**src/rtl/ttl_74153_scan_pkg.sv**
```systemverilog
// Shared defaults and the common input-unpacking macro for the scanning 74153 mux.
// The macro lives here so every file compiled after the package can use it.
`ifndef TTL_ASSIGN_UNPACK_DEFINED
`define TTL_ASSIGN_UNPACK_DEFINED
`define ASSIGN_UNPACK(PK_WIDTH, PK_LEN, UNPK_DEST, PK_SRC) \
  for (genvar gi = 0; gi < (PK_LEN); gi++) begin : g_unpack \
    assign UNPK_DEST[gi] = PK_SRC[(PK_WIDTH)*gi +: (PK_WIDTH)]; \
  end
`endif

package ttl_74153_scan_pkg;
  localparam int DEFAULT_BLOCKS   = 2;
  localparam int DEFAULT_WIDTH_IN = 4;
endpackage

```
**src/rtl/ttl_scan_counter.sv**
```systemverilog
// Channel register: load with clamp, modulo-WIDTH_IN scan advance, wrap pulse.
module ttl_scan_counter
  import ttl_74153_scan_pkg::*;
#(
  parameter int WIDTH_IN     = DEFAULT_WIDTH_IN,
  parameter int WIDTH_SELECT = $clog2(WIDTH_IN)
) (
  input  logic                    clk,
  input  logic                    rst,
  input  logic                    load_bar,
  input  logic                    scan,
  input  logic [WIDTH_SELECT-1:0] select,
  output logic [WIDTH_SELECT-1:0] channel,
  output logic                    wrap
);
  localparam logic [WIDTH_SELECT-1:0] LAST_CH = WIDTH_SELECT'(WIDTH_IN - 1);

  logic [WIDTH_SELECT-1:0] channel_q, channel_d;
  logic [WIDTH_SELECT-1:0] select_clamped;
  logic                    wrap_q, wrap_d;

  always_comb begin
    select_clamped = (select > LAST_CH) ? LAST_CH : select;
    channel_d      = channel_q;
    wrap_d         = 1'b0;
    // Load beats scan, and a load never produces a wrap pulse.
    if (!load_bar) begin
      channel_d = select_clamped;
    end else if (scan) begin
      if (channel_q == LAST_CH) begin
        channel_d = '0;
        wrap_d    = 1'b1;
      end else begin
        channel_d = channel_q + 1'b1;
      end
    end
  end

  always_ff @(posedge clk or posedge rst) begin
    if (rst) begin
      channel_q <= '0;
      wrap_q    <= 1'b0;
    end else begin
      channel_q <= channel_d;
      wrap_q    <= wrap_d;
    end
  end

  assign channel = channel_q;
  assign wrap    = wrap_q;
endmodule

```
**src/rtl/ttl_74153_scan.sv**
```systemverilog
// Multi-block 74153-style multiplexer with registered outputs and a scanning
// channel register shared by all blocks.
module ttl_74153_scan
  import ttl_74153_scan_pkg::*;
#(
  parameter int BLOCKS       = DEFAULT_BLOCKS,
  parameter int WIDTH_IN     = DEFAULT_WIDTH_IN,
  parameter int WIDTH_SELECT = $clog2(WIDTH_IN),
  parameter int DELAY_RISE   = 0,
  parameter int DELAY_FALL   = 0
) (
  input  logic                       Clk,
  input  logic                       Clear,
  input  logic                       Load_bar,
  input  logic                       Scan,
  input  logic [WIDTH_SELECT-1:0]    Select,
  input  logic [BLOCKS-1:0]          Enable_bar,
  input  logic [BLOCKS*WIDTH_IN-1:0] A_2D,
  output logic [BLOCKS-1:0]          Y,
  output logic [WIDTH_SELECT-1:0]    Channel,
  output logic                       Wrap
);
  logic [BLOCKS-1:0] a_unpk [WIDTH_IN];
  logic [BLOCKS-1:0] y_q, y_d;

  `ASSIGN_UNPACK(BLOCKS, WIDTH_IN, a_unpk, A_2D)

  ttl_scan_counter #(
    .WIDTH_IN    (WIDTH_IN),
    .WIDTH_SELECT(WIDTH_SELECT)
  ) u_counter (
    .clk     (Clk),
    .rst     (Clear),
    .load_bar(Load_bar),
    .scan    (Scan),
    .select  (Select),
    .channel (Channel),
    .wrap    (Wrap)
  );

  // Capture uses the channel value from before the edge.
  always_comb begin
    y_d = a_unpk[Channel] & ~Enable_bar;
  end

  always_ff @(posedge Clk or posedge Clear) begin
    if (Clear) y_q <= '0;
    else       y_q <= y_d;
  end

  if (DELAY_RISE == 0 && DELAY_FALL == 0) begin : g_y_direct
    assign Y = y_q;
  end else begin : g_y_delayed
    for (genvar gi = 0; gi < BLOCKS; gi++) begin : g_bit
      always @(y_q[gi]) begin
        if (y_q[gi]) Y[gi] <= #(DELAY_RISE) 1'b1;
        else         Y[gi] <= #(DELAY_FALL) 1'b0;
      end
    end
  end
endmodule
```
**config.mk**
```make
export PLATFORM = asap7
export DESIGN_NAME = ttl_74153_scan
export DESIGN_NICKNAME = d
export VERILOG_FILES = /design/src/rtl/ttl_74153_scan_pkg.sv /design/src/rtl/ttl_scan_counter.sv /design/src/rtl/ttl_74153_scan.sv
export SDC_FILE = /design/constraint.sdc
export NUM_CORES = 1
export LEC_CHECK = 0
export BUFFER_PORTS_ARGS = -buffer_cell BUFx2_ASAP7_75t_R
export CAP_MARGIN = 20
export CELL_PAD_IN_SITES_DETAIL_PLACEMENT = 2
export CELL_PAD_IN_SITES_GLOBAL_PLACEMENT = 2
export CORE_UTILIZATION = 22
export CORNER = TC
export DETAILED_ROUTE_END_ITERATION = 8
export PLACE_DENSITY_LB_ADDON = 0.1
export SYNTH_ARGS = -nofsm -noshare
export SYNTH_HDL_FRONTEND = slang
export SYNTH_SLANG_ARGS = --single-unit
```
**constraint.sdc**
```tcl
# times in ps, capacitances in fF
create_clock -name Clk -period 170 [get_ports Clk]
set_clock_uncertainty 15 [all_clocks]
set_input_delay 34 -clock Clk [delete_from_list [all_inputs] [get_ports Clk]]
set_output_delay 34 -clock Clk [all_outputs]
set_load 1 [all_outputs]
```
**asap7_excerpts/config.mk**
```make
# Some lines of asap7/config.mk
# The design's config.mk overrides what is set with ?=.
export DONT_USE_CELLS          = *x1p*_ASAP7* *xp*_ASAP7*
export DONT_USE_CELLS          += SDF* ICG*
export MIN_ROUTING_LAYER       ?= M2
export MIN_CLK_ROUTING_LAYER   ?= M4
export MAX_ROUTING_LAYER       ?= M7
```
**asap7_excerpts/tech.lef**
```lef
# Some lines of asap7/lef/asap7_tech_1x_201209.lef
LAYER M1
  TYPE ROUTING ;
  DIRECTION VERTICAL ;
  PITCH 0.036 ;
  WIDTH 0.018 ;
END M1
LAYER M2
  TYPE ROUTING ;
  DIRECTION HORIZONTAL ;
  WIDTH 0.018 ;
  PITCH 0.045 0.036 ;
END M2
LAYER M3
  TYPE ROUTING ;
  DIRECTION VERTICAL ;
  PITCH 0.036 ;
  WIDTH 0.018 ;
END M3
LAYER M4
  TYPE ROUTING ;
  DIRECTION HORIZONTAL ;
  PITCH 0.048 ;
  WIDTH 0.024 ;
END M4
LAYER M5
  TYPE ROUTING ;
  DIRECTION VERTICAL ;
  PITCH 0.048 ;
  WIDTH 0.024 ;
END M5
LAYER M6
  TYPE ROUTING ;
  DIRECTION HORIZONTAL ;
  PITCH 0.064 ;
  WIDTH 0.032 ;
END M6
LAYER M7
  TYPE ROUTING ;
  DIRECTION VERTICAL ;
  PITCH 0.064 ;
  WIDTH 0.032 ;
  TYPE ROUTING ;
  DIRECTION VERTICAL ;
END M7
# Some lines of asap7/lef/asap7sc7p5t_28_R_1x_220121a.lef
SITE asap7sc7p5t
  CLASS CORE ;
  SIZE 0.054 BY 0.270 ;
END asap7sc7p5t
```
**asap7_excerpts/setRC.tcl**
```tcl
# Some lines of asap7/setRC.tcl
# kohm/um and fF/um, for estimates until the routed wires are extracted.
set_layer_rc -layer M2 -resistance 4.62311E-02 -capacitance 1.84542E-01
set_layer_rc -layer M3 -resistance 3.63251E-02 -capacitance 1.53955E-01
set_layer_rc -layer M4 -resistance 2.03083E-02 -capacitance 1.89434E-01
set_layer_rc -layer M5 -resistance 1.93005E-02 -capacitance 1.71593E-01
set_layer_rc -layer M6 -resistance 1.18619E-02 -capacitance 1.76146E-01
set_layer_rc -layer M7 -resistance 1.25311E-02 -capacitance 1.47030E-01
set_wire_rc -signal -resistance 3.23151E-02 -capacitance 1.73323E-01
set_wire_rc -clock -resistance 5.13971E-02 -capacitance 1.44549E-01
```
**asap7_excerpts/cells.lib**
```liberty
/* An excerpt, not the whole library; the values are those that the flow read. It holds, for a
   selection of cell families, the type with the most total area after synthesis of the first run.
   Some cells of the worst setup path after synthesis of the first run are included. Some of that
   path's arcs have their delay table, in full. Where several tables fit an arc's edges, the slowest
   sets its delay; tables that set no delay on this path are left out. Units and nominal conditions,
   the same in each file, are given once. Everything else is left out. */
/* asap7/lib/NLDM/asap7sc7p5t_AO_RVT_TT_nldm_211120.lib.gz */
library (asap7sc7p5t_AO_RVT_TT_nldm_211120) {
  delay_model : table_lookup;
  capacitive_load_unit (1,ff);
  leakage_power_unit : "1pW";
  time_unit : "1ps";
  voltage_unit : "1V";
  nom_temperature : 25;
  nom_voltage : 0.7;
  operating_conditions (PVT_0P7V_25C) {
    process : 1;
    temperature : 25;
    voltage : 0.7;
  }
  lu_table_template (delay_template_7x7_x1) {
    variable_1 : input_net_transition;
    variable_2 : total_output_net_capacitance;
  }
  cell (AO221x2_ASAP7_75t_R) {
    area : 0.16038;
    pin (Y) {
      direction : output;
      function : "(A1 * A2) + (B1 * B2) + (C)";
      max_capacitance : 92.16;
      timing () {
        related_pin : "C";
        timing_sense : positive_unate;
        timing_type : combinational;
        when : "(A1 * !A2 * !B1 * !B2)";
        cell_rise (delay_template_7x7_x1) {
          index_1 ("5, 10, 20, 40, 80, 160, 320");
          index_2 ("1.44, 2.88, 5.76, 11.52, 23.04, 46.08, 92.16");
          values ( \
            "20.6989, 24.2393, 30.4424, 42.1102, 65.008, 110.613, 201.675", \
            "22.423, 25.9632, 32.172, 43.8335, 66.7384, 112.345, 203.417", \
            "25.9611, 29.4752, 35.6815, 47.3532, 70.2627, 115.892, 206.957", \
            "32.2918, 35.8479, 42.0706, 53.7421, 76.6682, 122.289, 213.351", \
            "41.3558, 45.1017, 51.4284, 63.1831, 86.0868, 131.678, 222.769", \
            "53.7082, 57.7421, 64.3464, 76.1794, 99.1215, 144.795, 235.842", \
            "69.8349, 74.5395, 81.6836, 93.5709, 116.424, 162.046, 253.362" \
          );
        }
      }
    }
    pin (A1) {
      direction : input;
      capacitance : 0.47135;
      rise_capacitance : 0.464397;
      fall_capacitance : 0.47135;
    }
    pin (A2) {
      direction : input;
      capacitance : 0.437134;
      rise_capacitance : 0.435145;
      fall_capacitance : 0.437134;
    }
    pin (B1) {
      direction : input;
      capacitance : 0.517559;
      rise_capacitance : 0.51737;
      fall_capacitance : 0.517559;
    }
    pin (B2) {
      direction : input;
      capacitance : 0.484716;
      rise_capacitance : 0.484716;
      fall_capacitance : 0.479205;
    }
    pin (C) {
      direction : input;
      capacitance : 0.481283;
      rise_capacitance : 0.474707;
      fall_capacitance : 0.481283;
    }
  }
  cell (AOI211x1_ASAP7_75t_R) {
    area : 0.17496;
    leakage_power () {
      value : 89.8689;
    }
    pin (Y) {
      direction : output;
      function : "(!A1 * !B * !C) + (!A2 * !B * !C)";
      max_capacitance : 46.08;
    }
    pin (A1) {
      direction : input;
      capacitance : 0.821352;
      rise_capacitance : 0.813361;
      fall_capacitance : 0.821352;
    }
    pin (A2) {
      direction : input;
      capacitance : 0.905058;
      rise_capacitance : 0.889274;
      fall_capacitance : 0.905058;
    }
    pin (B) {
      direction : input;
      capacitance : 0.880672;
      rise_capacitance : 0.866963;
      fall_capacitance : 0.880672;
    }
    pin (C) {
      direction : input;
      capacitance : 0.96419;
      rise_capacitance : 0.96419;
      fall_capacitance : 0.96351;
    }
  }
}
/* asap7/lib/NLDM/asap7sc7p5t_INVBUF_RVT_TT_nldm_220122.lib.gz */
library (asap7sc7p5t_INVBUF_RVT_TT_nldm_211120) {
  lu_table_template (delay_template_7x7_x1) {
    variable_1 : input_net_transition;
    variable_2 : total_output_net_capacitance;
  }
  cell (BUFx6f_ASAP7_75t_R) {
    area : 0.1458;
    pin (Y) {
      direction : output;
      function : "A";
      max_capacitance : 184.32;
      timing () {
        related_pin : "A";
        timing_sense : positive_unate;
        timing_type : combinational;
        cell_fall (delay_template_7x7_x1) {
          index_1 ("5, 10, 20, 40, 80, 160, 320");
          index_2 ("2.88, 5.76, 11.52, 23.04, 46.08, 92.16, 184.32");
          values ( \
            "15.8558, 18.1043, 21.8641, 28.5753, 41.4033, 66.7055, 117.228", \
            "17.6858, 19.9362, 23.7036, 30.4251, 43.2495, 68.5685, 119.083", \
            "21.2604, 23.4789, 27.2467, 33.9522, 46.7578, 72.028, 122.543", \
            "27.2737, 29.6023, 33.501, 40.2615, 53.0502, 78.4474, 128.971", \
            "35.5785, 38.1133, 42.1747, 49.1103, 61.9839, 87.2891, 137.748", \
            "46.8189, 49.6562, 54.0969, 61.3466, 74.2953, 99.6163, 150.213", \
            "62.2754, 65.5446, 70.569, 78.3292, 91.6669, 116.761, 167" \
          );
        }
      }
    }
    pin (A) {
      direction : input;
      capacitance : 1.20287;
      rise_capacitance : 1.20169;
      fall_capacitance : 1.20287;
    }
  }
  cell (INVx1_ASAP7_75t_R) {
    area : 0.04374;
    leakage_power () {
      value : 51.1588;
    }
    pin (Y) {
      direction : output;
      function : "!A";
      max_capacitance : 46.08;
    }
    pin (A) {
      direction : input;
      capacitance : 0.619928;
      rise_capacitance : 0.619928;
      fall_capacitance : 0.619647;
    }
  }
}
/* asap7/lib/NLDM/asap7sc7p5t_SEQ_RVT_TT_nldm_220123.lib */
library (asap7sc7p5t_SEQ_RVT_TT_nldm_220123) {
  cell (DFFASRHQNx1_ASAP7_75t_R) {
    area : 0.37908;
    leakage_power () {
      value : 288.555;
    }
    pin (QN) {
      direction : output;
      function : "IQN";
      max_capacitance : 46.08;
    }
    pin (CLK) {
      direction : input;
      capacitance : 0.462899;
      rise_capacitance : 0.462899;
      fall_capacitance : 0.461096;
    }
    pin (D) {
      direction : input;
      capacitance : 0.561679;
      rise_capacitance : 0.561679;
      fall_capacitance : 0.558755;
    }
    pin (RESETN) {
      direction : input;
      capacitance : 0.73979;
      rise_capacitance : 0.73979;
      fall_capacitance : 0.737324;
    }
    pin (SETN) {
      direction : input;
      capacitance : 1.07945;
      rise_capacitance : 1.07724;
      fall_capacitance : 1.07945;
    }
    ff (IQN,IQNN) {
      clear : "!SETN";
      clocked_on : "CLK";
      next_state : "!D";
      preset : "!RESETN";
    }
  }
}
/* asap7/lib/NLDM/asap7sc7p5t_SIMPLE_RVT_TT_nldm_211120.lib.gz */
library (asap7sc7p5t_SIMPLE_RVT_TT_nldm_211120) {
  lu_table_template (delay_template_7x7_x1) {
    variable_1 : input_net_transition;
    variable_2 : total_output_net_capacitance;
  }
  cell (AND2x2_ASAP7_75t_R) {
    area : 0.08748;
    leakage_power () {
      value : 149.786;
    }
    pin (Y) {
      direction : output;
      function : "(A * B)";
      max_capacitance : 92.16;
    }
    pin (A) {
      direction : input;
      capacitance : 0.483326;
      rise_capacitance : 0.483326;
      fall_capacitance : 0.470103;
    }
    pin (B) {
      direction : input;
      capacitance : 0.526322;
      rise_capacitance : 0.526025;
      fall_capacitance : 0.526322;
    }
  }
  cell (AND4x1_ASAP7_75t_R) {
    area : 0.10206;
    pin (Y) {
      direction : output;
      function : "(A * B * C * D)";
      max_capacitance : 46.08;
      timing () {
        related_pin : "B";
        timing_sense : positive_unate;
        timing_type : combinational;
        cell_rise (delay_template_7x7_x1) {
          index_1 ("5, 10, 20, 40, 80, 160, 320");
          index_2 ("0.72, 1.44, 2.88, 5.76, 11.52, 23.04, 46.08");
          values ( \
            "27.9987, 32.177, 39.1535, 51.4281, 74.5674, 120.1, 210.929", \
            "29.0644, 33.2194, 40.2012, 52.5087, 75.6358, 121.175, 212.004", \
            "31.2459, 35.3909, 42.3627, 54.6418, 77.7874, 123.332, 214.163", \
            "35.6354, 39.8292, 46.6872, 59.0501, 82.215, 127.782, 218.62", \
            "42.0412, 46.3338, 53.5603, 66.1227, 89.52, 135.085, 225.929", \
            "51.1618, 55.6198, 62.8849, 75.5051, 99.0719, 145.125, 235.973", \
            "64.4875, 69.4905, 77.0431, 90.1199, 113.503, 159.265, 250.59" \
          );
        }
      }
    }
    pin (A) {
      direction : input;
      capacitance : 0.59462;
      rise_capacitance : 0.593463;
      fall_capacitance : 0.59462;
    }
    pin (B) {
      direction : input;
      capacitance : 0.552521;
      rise_capacitance : 0.552521;
      fall_capacitance : 0.541169;
    }
    pin (C) {
      direction : input;
      capacitance : 0.549304;
      rise_capacitance : 0.549304;
      fall_capacitance : 0.53609;
    }
    pin (D) {
      direction : input;
      capacitance : 0.567779;
      rise_capacitance : 0.567779;
      fall_capacitance : 0.554802;
    }
  }
  cell (NAND2x1_ASAP7_75t_R) {
    area : 0.08748;
    leakage_power () {
      value : 91.2355;
    }
    pin (Y) {
      direction : output;
      function : "(!A) + (!B)";
      max_capacitance : 46.08;
    }
    pin (A) {
      direction : input;
      capacitance : 0.990183;
      rise_capacitance : 0.990183;
      fall_capacitance : 0.953971;
    }
    pin (B) {
      direction : input;
      capacitance : 0.990331;
      rise_capacitance : 0.988843;
      fall_capacitance : 0.990331;
    }
  }
}
```
* Word-level counts from Yosys, hierarchy flattened
Index checks and enable logic that the tools add are counted.
** Storage, ports and cells
- Register bits :: 5
- Bits in latches :: 0
- Bits in writable memories :: 0
- Memory bits (read-only) :: 0
- Input port bits :: 16
- Output and inout bits :: 5
- Word-level logic and storage cells :: 19
- Memories kept :: 0
** Cells by class
- Add/sub/neg operators :: 1
- $mul :: 0
- Div/mod/pow operators :: 0
- Order comparisons :: 1
- Equality and inequality tests :: 2
- Shifts and indexed selects :: 0
- Multiplexer cells :: 9
- Bitwise gates (word level) :: 3
- Reductions and logical operators :: 0
** Operators with widths (number)
- two-way mux 2 bit :: 5
- binary-select mux 2 bit (select 2 bit) :: 1
- >= comparator 3 bit, second input constant :: 1
- two-way mux 1 bit :: 3
- NOT 2 -> 3 bit :: 1
- adder 2 x 1 -> 2 bit, second input constant :: 1
- AND 2 bit :: 1
- == test 2 bit, second input constant :: 1
- inequality test 2 x 1 -> 1 bit, second input constant :: 1
- NOT 2 bit :: 1

* Depth between registers and ports, before layout
Gate-level depths: netlist of the first run.
- Word-level depth :: 5
- Mapped depth :: 4
- Gate-level depth less buffers :: 3

* Hierarchy
Synthesis of the first run repeated with hierarchy kept, for this count alone.
** Second synthesis, totals
- Cell total of the unflattened synthesis :: 39
- Area total of the unflattened synthesis :: 5.088 µm²
** Modules (own cells, without submodules)
- ttl_74153_scan :: times used 1, cells an instance 22, area an instance 2.741 µm², seq. area each 0.758 µm²
- ttl_scan_counter :: times used 1, cells an instance 17, area an instance 2.347 µm², seq. area each 1.137 µm²

* Least setup slack after synthesis of the first run
Ideal clock, no wire load.
- Path type :: reg-to-reg
- Start :: reg u_counter.channel_q[0], in the netlist u_counter.channel[0]
- End :: reg u_counter.channel_q[1], in the netlist u_counter.channel[1]
- Library setup time :: 20.5 ps
- Data arrival time :: 143.3 ps
- Required time :: 134.5 ps
- Path slack :: -8.8 ps
- Cell stages (with the launch flop) :: 5
- Path buffers :: 1
- Period minus slack after synthesis :: 178.8 ps
- Cells stage by stage :: DFFASRHQNx1 -> BUFx6f -> INVx4 -> AND4x1 -> AO221x2
** Between the ends
- Cells in the longest elaborated chain, start to end :: 4
- Elaborated cells on any way between the ends :: 5
- Classes of those cells :: 1 x add/sub; 1 x eq/ne; 3 x mux
** RTL lines
- start: declaration :: line ttl_scan_counter.sv:18 : logic [WIDTH_SELECT-1:0] channel_q, channel_d;
- start signal: assignment :: line ttl_scan_counter.sv:44 : channel_q <= channel_d;
- adder 2 x 1 -> 2 bit / == test 2 bit (equally long branches) :: line ttl_scan_counter.sv:34, ttl_scan_counter.sv:30
- two-way mux 2 bit * :: line ttl_scan_counter.sv:30 : if (channel_q == LAST_CH) begin
- two-way mux 2 bit * :: line ttl_scan_counter.sv:29 : end else if (scan) begin
- two-way mux 2 bit * :: line ttl_scan_counter.sv:27 : if (!load_bar) begin
Mark *: on every way between the ends. The rest lies on a longest branch, timed or not. The select of a mux whose other input is x is not followed.
A chain may end at the register's enable or synchronous reset.

* Final worst setup path of the first run
- Start :: reg u_counter.channel_q[1], in the netlist u_counter.channel[1]
- End :: out Channel[1]
** RTL lines
- end: declaration :: line ttl_74153_scan.sv:20 : output logic [WIDTH_SELECT-1:0] Channel,
No word-level cell between the ends.

* Cells and area after synthesis of the first run, for the excerpt's cell types
** Cells by type
- DFFASRHQNx1 :: number 5, total area 1.895 µm²
- AND2x2 :: number 4, total area 0.350 µm²
- AOI211x1 :: number 2, total area 0.350 µm²
- INVx1 :: number 7, total area 0.306 µm²
- NAND2x1 :: number 3, total area 0.262 µm²
- AO221x2 :: number 1, total area 0.160 µm²
- BUFx6f :: number 1, total area 0.146 µm²
- AND4x1 :: number 1, total area 0.102 µm²
- other types (8) :: number 10, total area 1.006 µm²
- all cells :: number 34, total area 4.578 µm²

* Worst setup path after synthesis of the first run, arc by arc
Ideal clock, no wire load.
** Start of the path
- Path type :: reg-to-reg
- Clock arrival at the launching flip-flop :: 0.0 ps
** Arcs
- DFFASRHQNx1 :: timing arc CLK to QN, transitions rise to fall, input slew 0.0 ps, output load 1.20 fF, arc delay 54.5 ps, arrival at the output 54.5 ps
- BUFx6f :: timing arc A to Y, transitions fall to fall, input slew 25.6 ps, output load 7.68 fF, arc delay 26.5 ps, arrival at the output 81.0 ps
- INVx4 :: timing arc A to Y, transitions fall to rise, input slew 13.8 ps, output load 5.33 fF, arc delay 12.2 ps, arrival at the output 93.1 ps
- AND4x1 :: timing arc B to Y, transitions rise to rise, input slew 15.1 ps, output load 0.47 fF, arc delay 28.8 ps, arrival at the output 121.9 ps
- AO221x2 :: timing arc C to Y, transitions rise to rise, input slew 13.2 ps, output load 0.56 fF, arc delay 21.4 ps, arrival at the output 143.3 ps
** End of the path
- Data arrival time :: 143.3 ps
- Required time :: 134.5 ps
- Path slack :: -8.8 ps

==> run summary, run 1 <==
Die Area: 43.05 sq um
Setup TNS: -137.6 ps
drt via density: 4.408
ant diodes: 0
first-pass GRT wire length: 222 microns
combinational power share: 0.440
Finished Layout Cells: 103
worst slew pin tran: 41.34 ps
max_cap viols: 0
worst hold path type: in2reg
CP Buf/Inv Count: 3
initial DRC count: 0
Simple-Gate Fraction of Synth Area: 0.1752
Clock Root Buffer: BUFx2
maximum VDD drop: 3328 uV
top-count cell post-synth: INVx1
RD Place Congestion: 0.4734
CP Class: reg2out
total CTS buffers: 3
post-synthesis adder-cell area fraction: 0
startpoint types: flop
sw frac: 0.2997
I/O pin count: 21
worst skew pair latency: 35 ps
RSZ-0062 raised after global routing: yes
Pwr Total: 0.1250 mW
Nets: 88
mean post-synth cell area: 0.1346 sq um
Multi-input gate area: 2.100 sq um
Worst slew margin: 0.8708
most frequent cells after synthesis: INVx1 (7), DFFASRHQNx1 (5), AND2x2 (4)
clock network power share: 0.303
Worst Path Max Fanout: 2
synthesis-to-layout area growth: 89.50%
Pins Over Slew Limit: 0
CTS tree: done
Reg clk slew, reported paths: 12 ps
# clock sinks: 5
largest cells by area after synthesis: DFFASRHQNx1 (41%), AND2x2 (7.6%), AOI211x1 (7.6%)
GRT Util Overall: 0.04191
leakage power: 6.342 nW
XOR/XNOR share of the synthesized area: 0.03822
P_sw: 0.03747 mW
CP required: 121 ps
Seq cells post-synth: 5
chip width: 6.561 microns
row cnt: 16
P_int: 0.08756 mW
fmax: 5.050 GHz
unique cell type count in the Yosys netlist: 16
grt ovf: 0
Worst EP arrival: 149 ps
first drt pass iteration count: 1
routed wire length: 119 microns
Syn Inst Count: 34
core area: 19.36 sq um
Die Ht: 6.561 microns
max incr delay on CP: 64 ps
Worst path slowest cell: DFFASRHQNx1
Crit. End Element: output port
initial core utilization: 0.2364
failing checks: setup timing
Reg power frac: 0.258
final-layout fill cell count: 139
PnR worst setup slack: -28.04 ps
Final setup viols: 7
Final Hold Vio Count: 0
vias in the first global route: 529
r2r setup slk: -22 ps
DRC violation count after routing: 0
largest family of logic cells by synthesized area: compound AO/OA/AOI/OAI gates
CP top delay family: flip-flops
placed instance count: 92
largest net degree at the start of global routing: 8
Compound-Gate Fraction of Synth Area: 0.2325
Synth Warn #: 1
Max Buffers Root-to-Sink: 2
dpl ws: -12.66 ps
hold slack: 5.367 ps
post-route ant nets: 0
PwrDens: 14410 nW/um^2
final worst-path cycle share: 1.165
detailed-route via count: 454
Port Buf Inserts: 20
H-tree depth: 1
top_reg_cell synth: DFFASRHQNx1
share of synthesized flip-flops with an asynchronous set or reset: 1.000
Routed WL per cell: 1.155 microns
area leader, netlist: DFFASRHQNx1
ratio of cells with drive above 1 in the final layout: 0.6056
minimum clock period: 198.0 ps
register area: 1.895 sq um
Seq/Total Area, Yosys: 0.4140
post-detail-place hpwl: 98.60 microns
Yosys top cell area share: 0.4140
Netlist Area Pre-Place: 4.578 sq um
status: finished, violations left
worst-path cell chain: INVx2 > BUFx3 > BUFx6f
[cells in the final DEF, fill, tap and decap left out, types with 3 or more instances in the layout]
cell type / netlist / routed
TIEHIx1: 1 / 5
AND2x2: 4 / 3
DFFASRHQNx1: 5 / 5
INVx1: 7 / 7
NAND2x1: 3 / 3
BUFx6f: 1 / 4
BUFx3: 0 / 7
BUFx2: 0 / 22
[cell families after synthesis]
family          after synthesis
other cells                   1
simple gates                  9
flops                         5
xor+xnor                      1
compound gates                8
buf+inv                      10
[cell type report]
cell class	instances	share of cell area
Timing Repair Buffer	30	0.3193
Multi-Input combinational cell	18	0.2420
Sequential cell	5	0.2185
Tap cell	32	0.1076
Inverter	9	0.05378
Clock buffer	4	0.03361
Tie cell	5	0.02521
[through the flow]
| step | cell area (sq um) | utilization |
|---|---|---|
| 2_1_floorplan | 4.768 | - |
| 3_3_place_gp | 7.334 | 0.3788 |
| 3_5_place_dp | 7.334 | 0.3788 |
| 4_1_cts | 8.675 | 0.4480 |
| 5_1_grt | 8.675 | 0.4480 |
| 6_report | 8.675 | 0.4480 |
[per-layer routing]
layer | wire length (microns) | GRT usage | up-vias
M1 | - | - | 174
M2 | 41 | 0.07384 | 232
M3 | 50 | 0.07768 | 30
M4 | 14 | 0.01782 | 16
M5 | 12 | 0.03955 | 2
M6 | 0 | 0 | 0
M7 | 0 | 0 | -
[sequential cells by signal, indices dropped and copies added, names as in the netlist]
signal	count
u_counter.wrap	1
Y	2
u_counter.channel	2
[what timing repair did]
action                     CTS  global route
hold buffers                 3             0
pin swaps                    3             0
setup buffers                4             0
gates resized for setup     10             0
hold endpoints to repair     7             0
setup endpoints to repair    9            10
[final timing paths]
kind	startpoint	endpoint	cells past startpoint
setup reg to reg	u_counter.channel[0]$_DFFE_PP0P_	Y[1]$_DFF_PP0_	5
setup / recovery	u_counter.channel[1]$_DFFE_PP0P_	Channel[1]	3
hold reg to reg	u_counter.channel[1]$_DFFE_PP0P_	Y[0]$_DFF_PP0_	2
min in group asynchronous	Clear	Y[1]$_DFF_PP0_	3
hold / removal	Select[0]	u_counter.channel[0]$_DFFE_PP0P_	2
max in group asynchronous	Clear	u_counter.channel[1]$_DFFE_PP0P_	3
[power groups by stage]
stage                     logic [mW]  registers, mW  clock network [mW]
after floorplan               0.0237         0.0331                   0
final                         0.0550         0.0322              0.0378
after global placement        0.0404         0.0326                   0
after CTS                     0.0556         0.0323              0.0385
after global routing          0.0584         0.0325              0.0402
after detailed placement      0.0403         0.0327                   0
[worst register-to-register path: cells and delay by family (launching register included)]
kind	cells	stage delay, ps
flops	1	58
compound gates	2	49
buf+inv	2	42
simple gates	1	9
Note: power is estimated with default switching activity, not from simulation.
==> inputs of run 2 (changes only) <==
--- a/config.mk
+++ b/config.mk
@@ -9,8 +9,9 @@
 export CAP_MARGIN = 20
 export CELL_PAD_IN_SITES_DETAIL_PLACEMENT = 2
 export CELL_PAD_IN_SITES_GLOBAL_PLACEMENT = 2
-export CORE_UTILIZATION = 22
+export CORE_UTILIZATION = 23
 export CORNER = TC
+export CTS_BUF_LIST = BUFx8_ASAP7_75t_R
 export DETAILED_ROUTE_END_ITERATION = 8
 export PLACE_DENSITY_LB_ADDON = 0.1
 export SYNTH_ARGS = -nofsm -noshare
==> run 2 against run 1 <==
The run still ends with setup timing unresolved. Hold slack got worse by 4.4 ps. Largest power group is now the clock network. Power is 33% higher. First-iteration DRC count grew 1. Sequential share of layout area fell by 0.91 points. Register-to-register slack about the same. Routed wire length up 0.84%. Core utilization is 2.5 points higher. Via count decreased by 6.6%. Design area rose by 4.4%. Non-clock buffer count is 1 higher. Cell count grew 0.97%.
==> run summary, run 2 (same netlist as run 1, synthesis figures left out) <==
status: finished, violations left
failing checks: setup timing
ant diodes: 0
r2r endpoint: Y[0]$_DFF_PP0_
worst reg2reg path startpoint: u_counter.channel[0]$_DFFE_PP0P_
GRT Util Overall: 0.04301
Pwr Total: 0.1659 mW
final worst-path cycle share: 1.189
initial core utilization: 0.2393
Clock Root Buffer: BUFx8
Final Hold Vio Count: 0
Die Ht: 6.461 microns
ratio of cells with drive above 1 in the final layout: 0.5972
Worst EP arrival: 153 ps
CP Class: reg2out
worst slew pin tran: 40.67 ps
RD Place Congestion: 0.4671
Max Buffers Root-to-Sink: 2
register area: 1.895 sq um
Die Area: 41.74 sq um
worst hold path type: in2reg
R2R cell count: 5
r2r setup slk: -22 ps
maximum VDD drop: 4920 uV
max_cap viols: 0
crit path to: Channel[1]
Nets: 89
Routed WL per cell: 1.154 microns
PwrDens: 18320 nW/um^2
vias in the first global route: 533
DRC violation count after routing: 0
# clock sinks: 5
post-detail-place hpwl: 95.30 microns
grt ovf: 0
minimum clock period: 202.2 ps
leakage power: 6.949 nW
Port Buf Inserts: 20
first-pass GRT wire length: 216 microns
final design utilization: 0.4733
Pins Over Slew Limit: 0
routed wire length: 120 microns
largest net degree at the start of global routing: 8
chip width: 6.461 microns
Crit. End Element: output port
core area: 19.13 sq um
total CTS buffers: 3
drt via density: 4.077
CP required: 121 ps
final-layout fill cell count: 137
Reg clk slew, reported paths: 9 ps
most frequent cells in the layout: BUFx2 (18), INVx1 (8), BUFx3 (7)
row cnt: 16
CTS tree: done
Final setup viols: 10
worst skew pair latency: 41 ps
PnR worst setup slack: -32.21 ps
I/O pin count: 21
RSZ-0062 raised after global routing: yes
detailed-route via count: 424
Worst slew margin: 0.8729
H-tree depth: 1
initial DRC count: 1
Worst Path Max Fanout: 2
first drt pass iteration count: 2
most common cell after layout, fill and taps aside: BUFx2
post-route ant nets: 0
synthesis-to-layout area growth: 97.78%
startpoint types: flop
fmax: 4.945 GHz
Worst Setup SP: u_counter.channel[1]$_DFFE_PP0P_
Multi-input gate area: 2.041 sq um
-- run 2: changes by cell type in the layout (fill, tap and decap cells not counted) --
cell and delta:
BUFx2 -4, INVx1 +1, BUFx6f +1, INVx5 -1, AND2x2 +1, AND2x4 -1
BUFx8 +3, INVx6 +1
-- run 2: where the power goes --
part | internal [mW] | switching (mW)
Combinational | 0.0352 | 0.0217
Sequential | 0.0305 | 0.00172
Clock | 0.0604 | 0.0164
Total | 0.126 | 0.0398
-- run 2: worst max-delay path, stage by stage (launching register included) --
cell and delay (ps):
DFFASRHQNx1 63, INVx2 15, BUFx3 19, BUFx6f 14
-- run 2: worst min path at each step --
stage | start | end | cells past startpoint
6_report | Select[0] | u_counter.channel[0]$_DFFE_PP0P_ | 2
4_1_cts | Select[0] | u_counter.channel[0]$_DFFE_PP0P_ | 2
2_1_floorplan | Clear | Y[0]$_DFF_PP0_ | 1
3_5_place_dp | Clear | Y[0]$_DFF_PP0_ | 2
5_1_grt | Select[0] | u_counter.channel[0]$_DFFE_PP0P_ | 2
3_3_place_gp | Clear | Y[0]$_DFF_PP0_ | 2
-- run 2: final cells by class --
cell class                      instances  share of cell area
Inverter                                9             0.05314
Clock inverter                          1            0.004831
Tie cell                                5             0.02415
Multi-Input combinational cell         18              0.2254
Clock buffer                            3             0.05797
Tap cell                               32              0.1031
Timing Repair Buffer                   31              0.3221
Sequential cell                         5              0.2093
-- run 2: per-layer routing --
metal  wire length (microns)  global-route usage  share of wire  vias up
M1                         -                   -              -      177
M5                        16             0.04508           0.13        0
M6                         0                   0              0        0
M7                         0                   0              0        -
M4                        11             0.01700          0.092       15
M3                        54             0.08423           0.45       27
M2                        39             0.06781           0.33      205
-- run 2: what timing repair did --
item | 4_1_cts | 5_1_grt
setup buffers | 4 | 0
pin swaps | 2 | 0
resized for setup | 13 | 0
hold buffers | 3 | 0
hold endpoints to repair | 7 | 0
setup endpoints to repair | 9 | 10
-- run 2: stage by stage --
| step | instance area [sq um] | hold slack, ps | std cells | worst slack, ps | TNS (ps) |
|---|---|---|---|---|---|
| after floorplan | 4.768 | 8.507 | 38 | -8.574 | -25.07 |
| after global placement | 7.421 | 28.65 | 93 | -11.72 | -33.11 |
| after detailed placement | 7.421 | 28.94 | 93 | -11.52 | -35.62 |
| after CTS | 9.054 | 0.9385 | 104 | -32.82 | -161.2 |
| after global routing | 9.054 | 1.049 | 104 | -35.95 | -195.1 |
| final | 9.054 | 0.9198 | 104 | -32.21 | -157.5 |
==> inputs of run 3 (changes only) <==
--- a/config.mk
+++ b/config.mk
@@ -5,11 +5,12 @@
 export SDC_FILE = /design/constraint.sdc
 export NUM_CORES = 1
 export LEC_CHECK = 0
+export ABC_AREA = 1
 export BUFFER_PORTS_ARGS = -buffer_cell BUFx2_ASAP7_75t_R
 export CAP_MARGIN = 20
 export CELL_PAD_IN_SITES_DETAIL_PLACEMENT = 2
 export CELL_PAD_IN_SITES_GLOBAL_PLACEMENT = 2
-export CORE_UTILIZATION = 23
+export CORE_UTILIZATION = 26
 export CORNER = TC
 export CTS_BUF_LIST = BUFx8_ASAP7_75t_R
 export DETAILED_ROUTE_END_ITERATION = 8
==> run 3 against run 2 <==
The run ends with hold timing, setup timing unresolved. Synthesized area up 27%. Design area grew 7.4%. Clock power hardly changed. Critical path type unchanged. Non-clock buffer count did not move.
==> run summary, run 3 <==
status: finished, violations left
failing checks: hold timing, setup timing
PnR worst setup slack: -30.09 ps
Clock Root Buffer: BUFx8
grt ovf: 0
r2r setup slk: -20 ps
Max Buffers Root-to-Sink: 2
worst-path cell chain: BUFx6f > INVx4 > BUFx6f
routed wire length: 121 microns
ratio of cells with drive above 1 in the final layout: 0.5309
Final setup viols: 9
M4 WL: 13 microns
post-route ant nets: 0
Nets: 98
final cell area excluding filler cells: 9.725 sq um
Crit. End Element: output port
Worst EP arrival: 151 ps
Routed WL per cell: 1.052 microns
largest net degree at the start of global routing: 7
Seq/Total Area, Yosys: 0.3258
top_reg_cell synth: DFFASRHQNx1
dpl ws: 0.1844 ps
hold slack: -0.2023 ps
first-pass GRT wire length: 217 microns
Die Ht: 6.730 microns
Worst Setup SP: u_counter.channel[0]$_DFFE_PP0P_
synthesis-to-layout area growth: 67.18%
top-count cell post-synth: INVx1
RD Place Congestion: 0.4672
# clock sinks: 5
most common cell after layout, fill and taps aside: BUFx2
first drt pass iteration count: 1
Synth Warn #: 1
H-tree depth: 1
max incr delay on CP: 63 ps
placed cell areas: 8.384 sq um
Syn Inst Count: 45
mean post-synth cell area: 0.1293 sq um
CTS tree: done
drt via density: 4.104
Pwr Total: 0.1727 mW
WHS Endpoint: u_counter.channel[0]$_DFFE_PP0P_
Hold Crit Start: Select[0]
ant diodes: 0
post-detail-place hpwl: 99.40 microns
M3 WL post-DR: 59 microns
worst skew pair latency: 41 ps
Yosys top cell area share: 0.3258
Netlist Area Pre-Place: 5.817 sq um
total CTS buffers: 3
largest cells by area after synthesis: DFFASRHQNx1 (33%), AOI21x1 (12%), INVx1 (7.5%)
worst slew pin tran: 44.55 ps
unique cell type count in the Yosys netlist: 20
Worst path slowest cell: DFFASRHQNx1
core area: 21.56 sq um
Finished Layout Cells: 115
Port Buf Inserts: 20
Worst slew margin: 0.8608
Routed M2 length: 37 microns
Final Hold Vio Count: 1
RSZ-0062 raised after global routing: yes
worst reg2reg path startpoint: u_counter.channel[0]$_DFFE_PP0P_
PwrDens: 17760 nW/um^2
initial DRC count: 0
initial core utilization: 0.2698
vias in the first global route: 563
Die Area: 45.29 sq um
R2R cell count: 5
Reg clk slew, reported paths: 9 ps
CP required: 121 ps
I/O pin count: 21
row cnt: 17
critical path's most frequent cell: BUFx6f
leakage power: 7.334 nW
detailed-route via count: 472
share of synthesized flip-flops with an asynchronous set or reset: 1.000
max_cap viols: 0
minimum clock period: 200.1 ps
worst hold path type: in2reg
GRT Util Overall: 0.03931
Worst Hold Path Cells: 3
placed instance count: 104
chip width: 6.730 microns
Worst Path Max Fanout: 2
fmax: 4.998 GHz
startpoint types: flop
Seq cells post-synth: 5
Pins Over Slew Limit: 0
most frequent cells in the layout: BUFx2 (18), INVx1 (11), BUFx3 (9)
most frequent cells after synthesis: INVx1 (10), AOI21x1 (6), DFFASRHQNx1 (5), NOR2x1 (5), OAI21x1 (3)
DRC violation count after routing: 0
maximum VDD drop: 4904 uV
area leader, netlist: DFFASRHQNx1
r2r endpoint: Y[0]$_DFF_PP0_
CP Class: reg2out
final worst-path cycle share: 1.177
==> run 3: what timing repair did <==
item                                   CTS  global route
setup buffers                            5             0
hold buffers                             3             0
pin swaps                                0             2
gates resized for setup                  8             0
endpoints found under the hold margin    7             0
setup endpoints to repair                5            10
gates cloned                             0             0
==> run 3: layout make-up <==
cell class / instances / area (sq um)
tie cells: 5 / 0.2187
multi-input cells: 24 / 2.756
fillers: 165 / 11.84
repair buffers: 31 / 2.683
flip-flops and latches: 5 / 1.895
clock inverters: 1 / 0.04374
clock buffers: 3 / 0.5249
well taps: 34 / 0.9914
inverters: 12 / 0.6124
==> run 3: per-layer routing <==
layer,share of wire,track usage,up-vias
M7,0,0,-
M6,0,0,0
M5,0.099,0.03184,0
M4,0.11,0.01846,17
M3,0.49,0.08132,26
M2,0.31,0.06217,234
M1,-,-,195
==> run 3: where the power goes <==
part           switching (mW)  internal (mW)  total, mW  leakage (nW)
Sequential            0.00198         0.0308     0.0328         0.822
Clock                  0.0163         0.0604     0.0767         0.742
Combinational          0.0279         0.0354     0.0633          5.77
Total                  0.0462          0.127      0.173          7.33
==> run 3: kinds of logic after synthesis <==
| logic type | Yosys count | synth area share |
|---|---|---|
| other cells | 1 | 0.007519 |
| xor+xnor | 2 | 0.05764 |
| flops | 5 | 0.3258 |
| compound gates | 9 | 0.1805 |
| simple gates | 13 | 0.2356 |
| buf+inv | 15 | 0.1930 |
==> run 3: critical path: cells and delay by family (launching register included) <==
kind / cells / cell delay [ps]
buffers and inverters: 3 / 47
flip-flops: 1 / 63
==> run 3: metrics by stage <==
stage               hold WS, ps  setup TNS, ps  utilization
detailed placement        30.19              0       0.3888
global route              1.002         -167.9       0.4510
global placement          28.94              0       0.3888
finish                  -0.2023         -129.5       0.4510
CTS                     0.02931         -137.5       0.4550
floorplan                 8.507              0            -
==> run 3: worst max path at each step <==
stage	end	slack [ps]	cells after the start
floorplan	u_counter.channel[0]$_DFFE_PP0P_	0.09	3
global placement	u_counter.channel[0]$_DFFE_PP0P_	0.8	3
detailed placement	Y[0]$_DFF_PP0_	0.2	4
CTS	Channel[0]	-30	3
global route	Channel[0]	-33	3
finish	Channel[0]	-30	3
